`src/rtl/fifo_pkg.sv`:
```
// Shared definitions for both sides of the asynchronous FIFO: default sizes
// and the Gray/binary pointer conversions.
package fifo_pkg;

    localparam int DEF_D_SIZE  = 8;
    localparam int DEF_F_DEPTH = 8;
    localparam int DEF_P_SIZE  = 4;

    // Operates on a 32-bit container; callers size-cast to their pointer width.
    function automatic logic [31:0] bin2gray(input logic [31:0] bin);
        return bin ^ (bin >> 1);
    endfunction

    function automatic logic [31:0] gray2bin(input logic [31:0] gray);
        logic [31:0] bin;
        bin[31] = gray[31];
        for (int i = 30; i >= 0; i--) begin
            bin[i] = bin[i + 1] ^ gray[i];
        end
        return bin;
    endfunction

endpackage

```
`src/rtl/double_flop_sync.sv`:
```
// Two-stage clock-domain-crossing synchronizer for a Gray-coded bus,
// shared by the read and write sides of the FIFO.
module double_flop_sync #(
    parameter int BUS_WIDTH = 4
) (
    input  logic                 clk,
    input  logic                 rst_n,
    input  logic [BUS_WIDTH-1:0] d,
    output logic [BUS_WIDTH-1:0] q
);

    logic [BUS_WIDTH-1:0] stage1;

    // Nothing may sit between the two stages, or metastability gets a path out.
    always_ff @(posedge clk or negedge rst_n) begin
        if (!rst_n) begin
            stage1 <= '0;
            q      <= '0;
        end else begin
            stage1 <= d;
            q      <= stage1;
        end
    end

endmodule

```
`src/rtl/fifo_rd_port.sv`:
```
// Read side of an asynchronous FIFO with a registered output stage.
// Define FIFO_RD_LEVEL_EN to add the registered r_level occupancy output.
module fifo_rd_port
    import fifo_pkg::*;
#(
    parameter int D_SIZE  = DEF_D_SIZE,
    parameter int F_DEPTH = DEF_F_DEPTH,
    parameter int P_SIZE  = DEF_P_SIZE
) (
    input  logic              r_clk,
    input  logic              r_rstn,
    input  logic [P_SIZE-1:0] w_gptr,
    input  logic [D_SIZE-1:0] mem_rdata,
    output logic [P_SIZE-2:0] r_addr,
    output logic [P_SIZE-1:0] r_gptr,
    output logic              r_empty,
    output logic [D_SIZE-1:0] out_data,
    output logic              out_valid,
    input  logic              out_ready
`ifdef FIFO_RD_LEVEL_EN
    ,
    output logic [P_SIZE-1:0] r_level
`endif
);

    // The wrap bit scheme only works when the depth is exactly half the pointer range.
    if (F_DEPTH != (1 << (P_SIZE - 1))) begin : g_depth_check
        $error("fifo_rd_port: F_DEPTH must equal 2**(P_SIZE-1)");
    end

    logic [P_SIZE-1:0] wq2_gptr;
    logic [P_SIZE-1:0] r_bptr;
    logic [P_SIZE-1:0] r_bptr_next;
    logic [P_SIZE-1:0] r_gptr_next;
    logic              pop;

    double_flop_sync #(
        .BUS_WIDTH (P_SIZE)
    ) u_wptr_sync (
        .clk   (r_clk),
        .rst_n (r_rstn),
        .d     (w_gptr),
        .q     (wq2_gptr)
    );

    // A word leaves memory whenever there is one and the output stage is free or being drained.
    assign pop         = !r_empty && (!out_valid || out_ready);
    assign r_bptr_next = r_bptr + {{(P_SIZE - 1){1'b0}}, pop};
    assign r_gptr_next = P_SIZE'(bin2gray(32'(r_bptr_next)));
    assign r_addr      = r_bptr[P_SIZE-2:0];

    always_ff @(posedge r_clk or negedge r_rstn) begin
        if (!r_rstn) begin
            r_bptr  <= '0;
            r_gptr  <= '0;
            r_empty <= 1'b1;
        end else begin
            r_bptr  <= r_bptr_next;
            r_gptr  <= r_gptr_next;
            r_empty <= (r_gptr_next == wq2_gptr);
        end
    end

    // Output stage: loading on pop and clearing on accept-without-refill gives one word per cycle.
    always_ff @(posedge r_clk or negedge r_rstn) begin
        if (!r_rstn) begin
            out_data  <= '0;
            out_valid <= 1'b0;
        end else if (pop) begin
            out_data  <= mem_rdata;
            out_valid <= 1'b1;
        end else if (out_valid && out_ready) begin
            out_valid <= 1'b0;
        end
    end

`ifdef FIFO_RD_LEVEL_EN
    logic [P_SIZE-1:0] wq2_bptr;

    assign wq2_bptr = P_SIZE'(gray2bin(32'(wq2_gptr)));

    // Unsigned modulo subtraction keeps the level right across pointer wrap.
    always_ff @(posedge r_clk or negedge r_rstn) begin
        if (!r_rstn) begin
            r_level <= '0;
        end else begin
            r_level <= wq2_bptr - r_bptr;
        end
    end
`endif

endmodule
```
`config.mk`:
```
export PLATFORM = ihp-sg13g2
export DESIGN_NAME = fifo_rd_port
export DESIGN_NICKNAME = d
export VERILOG_FILES = /design/src/rtl/fifo_pkg.sv /design/src/rtl/double_flop_sync.sv /design/src/rtl/fifo_rd_port.sv
export SDC_FILE = /design/constraint.sdc
export NUM_CORES = 1
export LEC_CHECK = 0
export ABC_CLOCK_PERIOD_IN_PS = 1220
export BUFFER_PORTS_ARGS = -buffer_cell sg13g2_buf_2
export CAP_MARGIN = 20
export CORE_ASPECT_RATIO = 1.4
export CORE_MARGIN = 35
export CORE_UTILIZATION = 30
export CTS_CLUSTER_DIAMETER = 80
export CTS_CLUSTER_SIZE = 6
export DETAILED_ROUTE_END_ITERATION = 12
export PLACE_DENSITY = 0.57
export SETUP_SLACK_MARGIN = 0.3
export SYNTH_ARGS = -nofsm -noshare
export SYNTH_HDL_FRONTEND = slang
export SYNTH_HIERARCHICAL = 1
export SYNTH_SLANG_ARGS = --single-unit
```
`constraint.sdc`:
```
create_clock -name r_clk -period 1.22 [get_ports r_clk]
set_clock_uncertainty 0.1 [all_clocks]
set_input_delay 0.061 -clock r_clk [delete_from_list [all_inputs] [get_ports r_clk]]
set_output_delay 0.061 -clock r_clk [all_outputs]
set_load 0.02 [all_outputs]
```
`ihp-sg13g2_excerpts/config.mk`:
```
# Excerpt of ihp-sg13g2/config.mk
# A value set with ?= is a default, which the design's own settings replace.
export DONT_USE_CELLS += \
sg13g2_lgcp_1 \
sg13g2_sighold \
sg13g2_slgcp_1 \
sg13g2_dfrbp_2
export CORE_MARGIN ?= 17.5
export PLACE_DENSITY ?= 0.65
export MIN_ROUTING_LAYER    ?= Metal2
export MAX_ROUTING_LAYER    ?= Metal5
```
`ihp-sg13g2_excerpts/tech.lef`:
```
# Excerpt of ihp-sg13g2/lef/sg13g2_tech.lef
LAYER Metal2
  TYPE ROUTING ;
  DIRECTION VERTICAL ;
  PITCH 0.48 ;
  WIDTH 0.20 ;
END Metal2
LAYER Metal3
  TYPE ROUTING ;
  DIRECTION HORIZONTAL ;
  PITCH 0.42 ;
  WIDTH 0.20 ;
END Metal3
LAYER Metal4
  TYPE ROUTING ;
  DIRECTION VERTICAL ;
  PITCH 0.48 ;
  WIDTH 0.20 ;
END Metal4
LAYER Metal5
  TYPE ROUTING ;
  DIRECTION HORIZONTAL ;
  PITCH 0.42 ;
  WIDTH 0.20 ;
END Metal5
# Excerpt of ihp-sg13g2/lef/sg13g2_stdcell.lef
SITE CoreSite
  CLASS CORE ;
  SIZE 0.48 BY 3.78 ;
END CoreSite
```
`ihp-sg13g2_excerpts/setRC.tcl`:
```
# Excerpt of ihp-sg13g2/setRC.tcl
# kohm/um and pF/um, for estimates until the routed wires are extracted.
set_layer_rc -layer Metal2 -resistance 2.53519E-03 -capacitance 1.69121E-04
set_layer_rc -layer Metal3 -resistance 1.54329E-03 -capacitance 1.82832E-04
set_layer_rc -layer Metal4 -resistance 6.31424E-04 -capacitance 1.66454E-04
set_layer_rc -layer Metal5 -resistance 6.84051E-04 -capacitance 8.57431E-05
set_wire_rc -signal -resistance 2.07259E-03 -capacitance 1.73072E-04
set_wire_rc -clock -resistance 2.48603E-03 -capacitance 1.44812E-04
```
`ihp-sg13g2_excerpts/cells.lib`:
```
/* An excerpt, not the whole library; the values are those that the flow read. Cells: for some kinds
   of gate, the type with the most total area after synthesis (run 1). Some cells of the worst setup
   path after synthesis (run 1) are included. Delay tables are given for some arcs of that path, cut
   to the rows and columns near its slews and loads. Of an arc's conditions, only those that set its
   delay on the path are kept. The other tables are samples, cut to their first index points. Other
   cells, attributes and tables are omitted. */
/* ihp-sg13g2/lib/sg13g2_stdcell_typ_1p20V_25C.lib */
library (sg13g2_stdcell_typ_1p20V_25C) {
  delay_model : table_lookup;
  capacitive_load_unit (1,pf);
  leakage_power_unit : "1pW";
  time_unit : "1ns";
  voltage_unit : "1V";
  nom_temperature : 25;
  nom_voltage : 1.2;
  operating_conditions (sg13g2_stdcell_typ_1p20V_25C) {
    process : 1;
    temperature : 25;
    voltage : 1.2;
  }
  lu_table_template (TIMING_DELAY_7x7ds1) {
    variable_1 : input_net_transition;
    variable_2 : total_output_net_capacitance;
  }
  power_lut_template (passive_POWER_7x1ds1) {
    variable_1 : input_transition_time;
  }
  cell (sg13g2_buf_8) {
    area : 23.5872;
    pin (X) {
      direction : "output";
      function : "A";
      timing () {
        related_pin : "A";
        timing_sense : positive_unate;
        timing_type : combinational;
        cell_rise (TIMING_DELAY_7x7ds1) {
          index_1 ("0.0186, 0.0966, 0.174");
          index_2 ("0.001, 0.1872");
          values ( \
            "0.0558704, 0.128711", \
            "0.0936785, 0.167695", \
            "0.118276, 0.194256" \
          );
        }
      }
    }
    pin (A) {
      direction : "input";
      capacitance : 0.00856578;
    }
  }
  cell (sg13g2_dfrbpq_1) {
    area : 48.9888;
    cell_leakage_power : 510.516;
    pin (Q) {
      direction : "output";
      function : "IQ";
      timing () {
        related_pin : "CLK";
        timing_sense : non_unate;
        timing_type : rising_edge;
        cell_rise (TIMING_DELAY_7x7ds1) {
          index_1 ("0.0186, 0.0966");
          index_2 ("0.0234, 0.039");
          values ( \
            "0.221556, 0.264872", \
            "0.259702, 0.303134" \
          );
        }
      }
    }
    pin (CLK) {
      direction : "input";
      capacitance : 0.00276968;
      internal_power () {
        rise_power (passive_POWER_7x1ds1) {
          index_1 ("0.0186, 0.0966, 0.174");
          values ( \
            "0.0110468, 0.0106605, 0.0106869" \
          );
        }
      }
    }
    pin (D) {
      direction : "input";
      capacitance : 0.00141962;
    }
    pin (RESET_B) {
      direction : "input";
      capacitance : 0.00508666;
    }
    ff (IQ,IQN) {
      clear : "RESET_B'";
      clocked_on : "CLK";
      next_state : "D";
    }
  }
  cell (sg13g2_mux2_1) {
    area : 18.144;
    cell_leakage_power : 246.339;
    pin (X) {
      direction : "output";
      function : "(!S*A0)+(S*A1)";
      timing () {
        related_pin : "S";
        timing_sense : negative_unate;
        timing_type : combinational;
        when : "(A0 * !A1)";
        cell_fall (TIMING_DELAY_7x7ds1) {
          index_1 ("0.0966, 0.174");
          index_2 ("0.001, 0.0234, 0.039");
          values ( \
            "0.171992, 0.237997, 0.274246", \
            "0.193266, 0.259153, 0.295551" \
          );
        }
      }
    }
    pin (A0) {
      direction : "input";
      capacitance : 0.00278055;
    }
    pin (A1) {
      direction : "input";
      capacitance : 0.00288461;
    }
    pin (S) {
      direction : "input";
      capacitance : 0.00505031;
    }
  }
  cell (sg13g2_nand4_1) {
    area : 10.8864;
    pin (Y) {
      direction : "output";
      function : "!(A*B*C*D)";
      timing () {
        related_pin : "C";
        timing_sense : negative_unate;
        timing_type : combinational;
        cell_fall (TIMING_DELAY_7x7ds1) {
          index_1 ("0.0186, 0.0966");
          index_2 ("0.001, 0.0234");
          values ( \
            "0.0791897, 0.257114", \
            "0.10484, 0.287102" \
          );
        }
      }
    }
    pin (A) {
      direction : "input";
      capacitance : 0.00287103;
    }
    pin (B) {
      direction : "input";
      capacitance : 0.00301034;
    }
    pin (C) {
      direction : "input";
      capacitance : 0.00302907;
    }
    pin (D) {
      direction : "input";
      capacitance : 0.00299934;
    }
  }
  cell (sg13g2_nor3_1) {
    area : 9.072;
    cell_leakage_power : 95.0841;
    pin (Y) {
      direction : "output";
      function : "!(A+B+C)";
    }
    pin (A) {
      direction : "input";
      capacitance : 0.00301098;
    }
    pin (B) {
      direction : "input";
      capacitance : 0.00302226;
    }
    pin (C) {
      direction : "input";
      capacitance : 0.00289876;
    }
  }
  cell (sg13g2_o21ai_1) {
    area : 9.072;
    pin (Y) {
      direction : "output";
      function : "!((A1+A2)*B1)";
      timing () {
        related_pin : "A2";
        timing_sense : negative_unate;
        timing_type : combinational;
        cell_rise (TIMING_DELAY_7x7ds1) {
          index_1 ("0.0186, 0.0966");
          index_2 ("0.001, 0.0234, 0.039");
          values ( \
            "0.0584838, 0.216364, 0.323736", \
            "0.0878974, 0.251992, 0.359716" \
          );
        }
      }
    }
    pin (A1) {
      direction : "input";
      capacitance : 0.00337155;
    }
    pin (A2) {
      direction : "input";
      capacitance : 0.0033406;
    }
    pin (B1) {
      direction : "input";
      capacitance : 0.00320963;
    }
  }
  cell (sg13g2_xnor2_1) {
    area : 14.5152;
    cell_leakage_power : 194.767;
    pin (Y) {
      direction : "output";
      function : "!(A^B)";
      timing () {
        related_pin : "B";
        timing_sense : non_unate;
        timing_type : combinational;
        cell_rise (TIMING_DELAY_7x7ds1) {
          index_1 ("0.0966, 0.174, 0.3294, 0.6408");
          index_2 ("0.001, 0.0234, 0.039");
          values ( \
            "0.0754391, 0.216223, 0.306536", \
            "0.0931871, 0.250497, 0.341779", \
            "0.117208, 0.310498, 0.410206", \
            "0.149833, 0.402467, 0.524303" \
          );
        }
      }
    }
    pin (A) {
      direction : "input";
      capacitance : 0.00562179;
    }
    pin (B) {
      direction : "input";
      capacitance : 0.00508831;
    }
  }
}
```
* The excerpt's cells in the synthesized netlist (run 1)
Instances and area:
- dfrbpq_1 | number 25, total area 1224.7 um^2
- mux2_1 | number 11, total area 199.6 um^2
- xnor2_1 | number 6, total area 87.1 um^2
- nor3_1 | number 6, total area 54.4 um^2
- buf_8 | number 1, total area 23.6 um^2
- nand4_1 | number 2, total area 21.8 um^2
- o21ai_1 | number 1, total area 9.1 um^2
- other types (11) | number 27, total area 250.3 um^2
- all cells | number 79, total area 1870.6 um^2

* Worst setup path after synthesis (run 1), arc by arc
No wires, ideal clock.
Start of the path: path type register to register, clock arrival at the launching flip-flop 0.0000 ns
Arc by arc:
- dfrbpq_1 | timing arc CLK->Q, transitions rise->rise, input slew 0.0000 ns, fanout 2, load capacitance 0.0287 pF, cell delay 0.2272 ns, output arrival 0.2272 ns
- buf_8 | timing arc A->X, transitions rise->rise, input slew 0.1244 ns, fanout 9, load capacitance 0.0323 pF, cell delay 0.1151 ns, output arrival 0.3422 ns
- nand4_1 | timing arc C->Y, transitions rise->fall, input slew 0.0341 ns, fanout 5, load capacitance 0.0209 pF, cell delay 0.2431 ns, output arrival 0.5853 ns
- xnor2_1 | timing arc B->Y, transitions fall->rise, input slew 0.2652 ns, fanout 1, load capacitance 0.0051 pF, cell delay 0.1399 ns, output arrival 0.7252 ns
- mux2_1 | timing arc S->X, transitions rise->fall, input slew 0.1111 ns, fanout 1, load capacitance 0.0032 pF, cell delay 0.1823 ns, output arrival 0.9076 ns
- o21ai_1 | timing arc A2->Y, transitions fall->rise, input slew 0.0365 ns, fanout 1, load capacitance 0.0014 pF, cell delay 0.0681 ns, output arrival 0.9757 ns
At the end point: data arrival time 0.9757 ns, required time 0.9933 ns, setup slack 0.0176 ns

==> results of run 1 <==
-- routing by layer --
metal | GRT usage | vias up
Metal2 | 0.0676 | 347
Metal3 | 0.0360 | 20
Metal5 | 0 | -
Metal4 | 0 | 0
Metal1 | - | 424
-- flip-flops by register name (all words and copies together), names as in the netlist --
| name | flops |
|---|---|
| r_gptr | 3 |
| r_bptr | 4 |
| u_wptr_sync/stage1 | 4 |
| r_empty | 1 |
| u_wptr_sync/q | 4 |
| out_data | 8 |
| out_valid | 1 |
-- kinds of logic after synthesis --
family	count (synthesis)
AOI/OAI and AO/OA	5
and+or+nand+nor	21
xor gates and xnor gates	10
buffers and inverters	7
muxes	11
DFF	25
-- placed cells by master (no fill, tap or decap), drive strengths merged, types with 3 or more instances in the layout --
cell type / netlist / final
xor2: 4 / 4
nor3: 6 / 6
nand3: 3 / 3
a21oi: 3 / 3
inv: 5 / 8
mux2: 11 / 11
nand2: 4 / 4
buf: 2 / 54
dlygate4sd3: 0 / 13
dfrbpq: 25 / 25
xnor2: 6 / 6
-- metrics by stage --
step / hold WS [ps] / instance area (um^2)
after floorplan: -6.77 / 1890
after global placement: 53.5 / 2190
after detailed placement: 53.0 / 2190
after CTS: 68.2 / 2560
after global routing: 96.0 / 2630
final: 93.1 / 2630
-- worst max-delay path, cell delays in order, from the launching register on --
cell and delay, ps:
dfrbpq_2 200, nand2b_2 30, nand4_1 100, buf_4 120
xor2_1 90, mux2_1 180, o21ai_1 80
-- power groups by stage --
stage / clock network [mW] / registers (mW) / logic [mW]
floorplan: 0 / 1.63 / 0.388
global placement: 0 / 1.52 / 0.758
detailed placement: 0 / 1.53 / 0.766
CTS: 0.347 / 1.49 / 0.883
global route: 0.373 / 1.50 / 0.995
finish: 0.330 / 1.49 / 0.913
-- worst min path at each step --
stage	from	to	slack (ps)	cells after the start
global placement	w_gptr[1]	u_wptr_sync/stage1[1]	50	1
global route	u_wptr_sync/stage1[0]	u_wptr_sync/q[0]	100	0
floorplan	w_gptr[0]	u_wptr_sync/stage1[0]	-7	0
detailed placement	w_gptr[1]	u_wptr_sync/stage1[1]	50	1
finish	u_wptr_sync/stage1[2]	u_wptr_sync/q[2]	90	0
CTS	out_ready	out_valid	70	4
-- cell type report --
type	instances	area (um^2)	share of cell area
clock buffer	5	72.6	0.0276
clock inverter	3	16.3	0.00622
inverter	5	29.0	0.0111
multi-input combinational	47	604	0.230
sequential	25	1230	0.469
timing repair buffer	62	671	0.256
-- what timing repair did --
| item | 4_1_cts | 5_1_grt |
|---|---|---|
| endpoints found under the hold margin | 14 | 0 |
| hold buffers | 13 | 0 |
| pin swaps | 1 | 1 |
| resized for setup | 5 | 8 |
| setup buffers | 7 | 3 |
| endpoints found under the setup margin | 14 | 12 |
==> flow_summary.yaml, run 1 <==
run_status:
  status: "completed"
cts:
  clockBufferDepth: 2
  cts_htree_levels: 2
  cts_tree: "done"
  cts_made_buffers: 5
  clk_latency_ps: 190
  clock_sinks: 25
  root_buffer: "buf_4"
  path_clk_slew_ps: 50
pwr:
  intPower_mw: 2.02
  p_switching_mw: 0.717
  peakVddDrop_v: 0.00440
  power.density_mw_per_mm2: 1040
  pwr-share-clk: 0.121
  p_seq_frac: 0.545
  share_comb_of_total_power: 0.334
  switching_share: 0.262
  power_mw: 2.73
  power.leakage_nw: 214
sta:
  slew_violations: 0
  post-route-period-util: 0.829
  setup_tns_ps: 0
  tightest_slew_ps: 213
  fin_ws_ps: 209
  rsz0062_at_grt: "true"
  max_freq_mhz: 989
  finalHoldViolCount: 0
  drv_fanout: 0
  max_slew_margin: 0.915
  setup_viol: 0
  fin_crit_ps: 1010
worst_setup_path:
  arrival_ps: 980
  r2r_setup_slack_ps: 210
  worstPathRequired_ps: 1190
  rr_endpoint: "r_empty"
  rr_startpoint: "out_valid"
  path_max_fanout: 3
  worstRegToRegCells: 6
  worstSetupStartpointType: "flip-flop"
  timing_worst_setup_path_type: "reg -> reg"
  worst_setup_path_end_kind: "flip-flop"
  crit_end: "r_empty"
  crit_start: "out_valid"
global_routing:
  grt_usage: 0.0251
  antenna_found_initial: 0
  overflow: 0
  grt_max_degree: 9
  grt_pass1_vias: 793
  grt_pass1_wl_mm: 5.70
final_layout:
  antenna_cells: 0
  drive_gt1_frac: 0.361
  fin_nets: 161
  area_growth_pct: 40.3
  final_cell_count_no_fill: 147
  post-route-util: 0.456
  num-fill-cells: 338
yosys:
  synth_area_leaders: "dfrbpq_1, mux2_1, xnor2_1"
  synth_comb_area_leader: "multiplexers"
  synthCells: 79
  ys_types: 18
  synth-xor-area-share: 0.0776
  synth_compound_gate_area_share: 0.0252
  yosysSeqAreaShare: 0.655
  synth_top_area_frac: 0.655
  synth_ff_type: "dfrbpq_1"
  syn_area_mm2: 0.00187
  syn-mean-instance-area_um2: 23.7
  syn_nets: 94
  yosys_warnings: 4
  synthTopCellsByCount: "dfrbpq_1, mux2_1, nor3_1, xnor2_1, inv_1"
  synth_mux_area_frac: 0.107
  ys_seq_elements: 25
  yosys.area.top_type: "dfrbpq_1"
  synthSimpleGateAreaFrac: 0.105
  synth.most_common_cell: "dfrbpq_1"
die:
  core_mm2: 0.00576
  rows: 23
  fp.dieW_um: 137
  dieArea_mm2: 0.0223
  io_pins: 32
  start_util: 0.325
  die_height_um: 163
  nWellTaps: 0
detailed_routing:
  drtPass1Iterations: 4
  detail-route-antenna-nets: 0
  viasPerCell: 5.38
  metal4_length_um: 121
  routed-via-count: 791
  top_layer_used: "Metal4"
  routed_wl_mm: 4.04
  wl_metal2_mm: 2.30
  detail_route.wl_per_cell_um: 27.5
  wl_metal3_mm: 1.62
  drt-initial-drc-count: 21
  drc: 0
flow_run:
  maxCapViolCount: 0
placed_design:
  globalplace.congestion: 0.517
  dp_slack_ps: 82.3
  io_buffers: 31
  dp.cells: 116
  dp_hpwl_mm: 3.01
hold_path:
  min_path_type: "reg -> reg"
Note: power is estimated with default switching activity, not from simulation.
==> run 2: changes to the inputs <==
ABC_CLOCK_PERIOD_IN_PS = 1030   (was 1220)
clock period = 1.03 ns   (was 1.22 ns; I/O delays follow)
==> run 2 against run 1 <==
Combinational power is 50% higher; sequential power up 20%; largest cell class unchanged; worst setup slack worse by 190 ps; die area unchanged; non-clock buffer count unchanged; critical path depth is 1 lower; clock-buffer cell count stayed put; register-to-register slack lost 190 ps; design area increased by 6.4%; critical path type unchanged; hold slack got worse by 62 ps; cell count unchanged.
==> flow_summary.yaml, run 2 (synthesis gave the netlist of run 1 again) <==
cts:
  cts_tree: "done"
  cts_htree_levels: 2
  clockBufferDepth: 2
  clock_sinks: 25
  cts_made_buffers: 5
  root_buffer: "buf_4"
  clk_latency_ps: 190
  path_clk_slew_ps: 50
detailed_routing:
  drt-initial-drc-count: 19
  detail-route-antenna-nets: 0
  drtPass1Iterations: 4
  viasPerCell: 5.11
  drc: 0
  routed_wl_mm: 3.86
  routed-via-count: 751
  detail_route.wl_per_cell_um: 26.3
worst_setup_path:
  worstSetupStartpointType: "flip-flop"
  worstPathRequired_ps: 1000
  worst_setup_path_end_kind: "flip-flop"
  arrival_ps: 980
  timing_worst_setup_path_type: "reg -> reg"
  path_max_fanout: 7
sta:
  drv_fanout: 0
  tightest_slew_ps: 244
  setup_tns_ps: 0
  setup_viol: 0
  rsz0062_at_grt: "true"
  slew_violations: 0
  fin_crit_ps: 1010
  finalHoldViolCount: 0
  post-route-period-util: 0.981
  max_slew_margin: 0.903
  max_freq_mhz: 990
die:
  nWellTaps: 0
  start_util: 0.325
  rows: 23
  fp.dieW_um: 137
  core_mm2: 0.00576
  io_pins: 32
  dieArea_mm2: 0.0223
  die_height_um: 163
global_routing:
  use_metal3: 0.0341
  overflow: 0
  grt_max_degree: 9
  grt.metal2_usage: 0.0678
  grt.metal4_usage: 0.000202
  grt_pass1_wl_mm: 5.55
  grt_busiest_layer: "Metal2"
  grt_usage: 0.0247
  antenna_found_initial: 0
  grt_pass1_vias: 793
placed_design:
  io_buffers: 31
  dp_hpwl_mm: 3.00
  globalplace.congestion: 0.514
  placed_area_mm2: 0.00224
final_layout:
  ff_latch_area_mm2: 0.00124
  top_register: "out_data"
  drive_gt1_frac: 0.381
  multi_input_area_um2: 599
  num-fill-cells: 337
  area_growth_pct: 49.4
  mostFrequentLayoutCell: "buf_2"
  fin_nets: 161
  stdcell_area_mm2: 0.00279
  final_cell_mix: "buf_2, dfrbpq_1, dlygate4sd3_1, mux2_1, buf_1"
  antenna_cells: 0
  largest_reg_flops: 8
hold_path:
  min_path_type: "in -> async"
pwr:
  power.density_mw_per_mm2: 1270
  peakVddDrop_v: 0.00696
  power_mw: 3.56
  power.leakage_nw: 208
run_status:
  status: "completed"
flow_run:
  maxCapViolCount: 0
==> run 2: repair_timing <==
action                                  4_1_cts  5_1_grt
endpoints found under the hold margin        16        0
pin swaps                                     4        2
setup buffers                                 4        3
endpoints found under the setup margin       20       21
hold buffers                                 13        0
gates resized for setup                      14       11
==> run 2: final timing paths <==
path / startpoint / end / slack [ps] / cells after the start
max reg2reg: r_bptr[0] / r_empty / 20 / 5
min: r_rstn / u_wptr_sync/stage1[1] / 30 / 2
min in group r_clk: out_ready / out_valid / 80 / 4
max: r_bptr[0] / r_empty / 20 / 5
max in group asynchronous: r_rstn / u_wptr_sync/stage1[2] / 410 / 2
min reg2reg: u_wptr_sync/stage1[0] / u_wptr_sync/q[0] / 90 / 0
==> run 2: where the power goes <==
group          total (mW)  switching (mW)  internal [mW]
clock network       0.396           0.208          0.188
registers            1.79           0.116           1.68
logic                1.37           0.560          0.813
==> run 2: per-stage QoR <==
stage | util | instances | setup slack, ps | hold WS [ps]
after global routing | 0.485 | 147 | -24.1 | 29.5
after global placement | 0.388 | 119 | 3.24 | 43.6
after detailed placement | 0.388 | 119 | -31.4 | 43.1
after CTS | 0.459 | 144 | 13.7 | 33.2
final | 0.485 | 147 | 20.1 | 30.8
after floorplan | - | 79 | -106 | -16.3
==> run 2: per-layer routing <==
layer	up-vias	wire (um)
Metal1	424	-
Metal2	316	2330
Metal3	11	1480
Metal4	0	51
Metal5	-	0
==> run 2: final cells by class <==
type,instances,share of cell area
Timing Repair Buffer,62,0.301
Clock buffer,5,0.0260
Multi-Input combinational cell,47,0.214
Inverter,5,0.0104
Sequential cell,25,0.442
Clock inverter,3,0.00584
==> run 2: worst max-delay path, stage by stage, from the launching register on <==
cell and delay, ps:
dfrbpq_2 220, nand4_1 110, buf_2 110, xor2_1 90, mux2_1 180, o21ai_1 80
==> run 3: changes to the inputs <==
ABC_AREA = 1   (was not set)
PLACE_DENSITY = 0.58   (was 0.57)
==> run 3 against run 2 <==
The run now ends with hold timing, setup timing unresolved; cell count grew 5.4%; routed wire length shrank 4.8%; die area shrank 2.6%; critical path type unchanged; critical endpoint unchanged; largest cell class unchanged; highest routed layer unchanged.
==> flow_summary.yaml, run 3 <==
pwr:
  power.leakage_nw: 208
  power.density_mw_per_mm2: 1210
  peakVddDrop_v: 0.00849
final_layout:
  final_cell_mix: "buf_2, dfrbpq_1, nand2_1, buf_1, dlygate4sd3_1"
  largest_reg_flops: 8
  antenna_cells: 0
  top_register: "out_data"
  area_growth_pct: 44.3
  mostFrequentLayoutCell: "buf_2"
  multi_input_area_um2: 486
  fin_nets: 169
  ff_latch_area_mm2: 0.00123
  num-fill-cells: 341
  drive_gt1_frac: 0.316
sta:
  post-route-period-util: 1.01
  rsz0062_at_grt: "true"
  tightest_slew_ps: 225
  fin_ws_ps: -8.64
  slew_violations: 0
  setup_viol: 1
  finalHoldViolCount: 1
  fin_crit_ps: 1040
  max_slew_margin: 0.910
  setup_tns_ps: -8.64
  max_freq_mhz: 963
  whs_ps: -36.9
  drv_fanout: 0
die:
  rows: 23
  core_mm2: 0.00563
  dieArea_mm2: 0.0218
  nWellTaps: 0
  die_height_um: 161
  io_pins: 32
  fp.dieW_um: 135
  start_util: 0.316
cts:
  hold_buffers: 13
  cts_htree_levels: 2
  cts_tree: "done"
  path_clk_slew_ps: 40
  root_buffer: "buf_4"
  cts_made_buffers: 5
  clock_sinks: 25
  clk_latency_ps: 190
  clockBufferDepth: 2
global_routing:
  grt_max_degree: 9
  grt_pass1_wl_mm: 5.20
  antenna_found_initial: 0
  overflow: 0
  grt_usage: 0.0235
  grt_pass1_vias: 737
hold_path:
  min_path_cells: 4
  min_path_type: "in -> reg"
  min_from: "out_ready"
  hold_end: "out_valid"
worst_setup_path:
  r2r_setup_slack_ps: -9
  path_max_fanout: 5
  arrival_ps: 1010
  worstPathRequired_ps: 1000
  rr_endpoint: "r_empty"
  rr_startpoint: "out_valid"
  worstSetupStartpointType: "flip-flop"
  worstRegToRegCells: 8
  timing_worst_setup_path_type: "reg -> reg"
  worst_setup_path_end_kind: "flip-flop"
yosys:
  synth_ff_type: "dfrbpq_1"
  synth_area_leaders: "dfrbpq_1, mux2_1, nand2_1"
  yosys_warnings: 4
  synth.most_common_cell: "dfrbpq_1"
  syn-mean-instance-area_um2: 21.2
  synth_top_area_frac: 0.689
  syn_area_mm2: 0.00178
  ys_seq_elements: 25
  yosys.area.top_type: "dfrbpq_1"
  ys_types: 14
  syn_nets: 99
  yosysSeqAreaShare: 0.689
  synthTopCellsByCount: "dfrbpq_1, nand2_1, nand3_1, inv_1, mux2_1"
  synthCells: 84
detailed_routing:
  routed-via-count: 737
  drt-initial-drc-count: 30
  detail-route-antenna-nets: 0
  drtPass1Iterations: 4
  detail_route.wl_per_cell_um: 23.7
  wl_metal3_mm: 1.49
  drc: 0
  routed_wl_mm: 3.68
  viasPerCell: 4.75
  wl_metal2_mm: 2.16
  metal4_length_um: 32
placed_design:
  io_buffers: 31
  dp_hpwl_mm: 2.91
  globalplace.congestion: 0.494
  dp_slack_ps: -12.2
run_status:
  status: "finished with violations"
  violations: "hold timing, setup timing"
flow_run:
  maxCapViolCount: 0
==> run 3: stage by stage <==
stage | util | power [mW] | cell area, um^2 | hold slack [ps] | cells
floorplan | - | 2.22 | 1790 | -16.3 | 84
global placement | 0.380 | 2.57 | 2140 | 42.8 | 126
detailed placement | 0.380 | 2.59 | 2140 | 43.1 | 126
CTS | 0.444 | 3.07 | 2500 | -47.5 | 153
global route | 0.455 | 3.28 | 2570 | -45.8 | 155
finish | 0.455 | 3.12 | 2570 | -36.9 | 155
==> run 3: power by group <==
group          internal, mW  switching [mW]  total (mW)
clock network         0.188           0.203       0.392
logic                 0.498           0.513        1.01
registers              1.63          0.0850        1.71
total                  2.31           0.801        3.12
==> run 3: worst max-delay path by stage <==
| stage | cells past startpoint | to | from |
|---|---|---|---|
| after floorplan | 7 | r_empty | out_valid |
| after global placement | 8 | r_empty | out_valid |
| after detailed placement | 8 | r_empty | out_valid |
| after CTS | 8 | r_empty | out_valid |
| after global routing | 8 | r_empty | out_valid |
| final | 8 | r_empty | out_valid |
==> run 3: layout make-up <==
cell class                      count  area share
Clock buffer                        5      0.0283
Clock inverter                      3     0.00636
Inverter                           10      0.0219
Multi-Input combinational cell     48       0.190
Sequential cell                    25       0.480
Timing Repair Buffer               64       0.274
==> run 3: what timing repair did <==
item                       CTS  global route
hold endpoints to repair    16             1
setup buffers                6             2
resized for setup            4             7
pin swaps                    5             3
setup endpoints to repair   14            20
==> run 3: worst max-delay path: stages (launching register included) <==
cell	delay [ps]
dfrbpq_2	190
nand2_2	40
nand4_1	100
buf_4	110
buf_2	80
o21ai_1	100
nand3_1	90
nand2_1	50
nand3_1	60
==> run 3: layer usage <==
metal / GRT usage / vias to the layer above / share of wire
Metal5: 0 / - / 0
Metal4: 0 / 0 / 0.0087
Metal3: 0.0369 / 5 / 0.41
Metal2: 0.0592 / 300 / 0.59
Metal1: - / 432 / -
==> run 3: cell families after synthesis <==
| family | Yosys count | synth area share |
|---|---|---|
| AOI/OAI and AO/OA | 1 | 0.00510 |
| xor gates and xnor gates | 1 | 0.00816 |
| buffers and inverters | 11 | 0.0398 |
| DFF | 25 | 0.689 |
| muxes | 8 | 0.0816 |
| and+or+nand+nor | 38 | 0.177 |
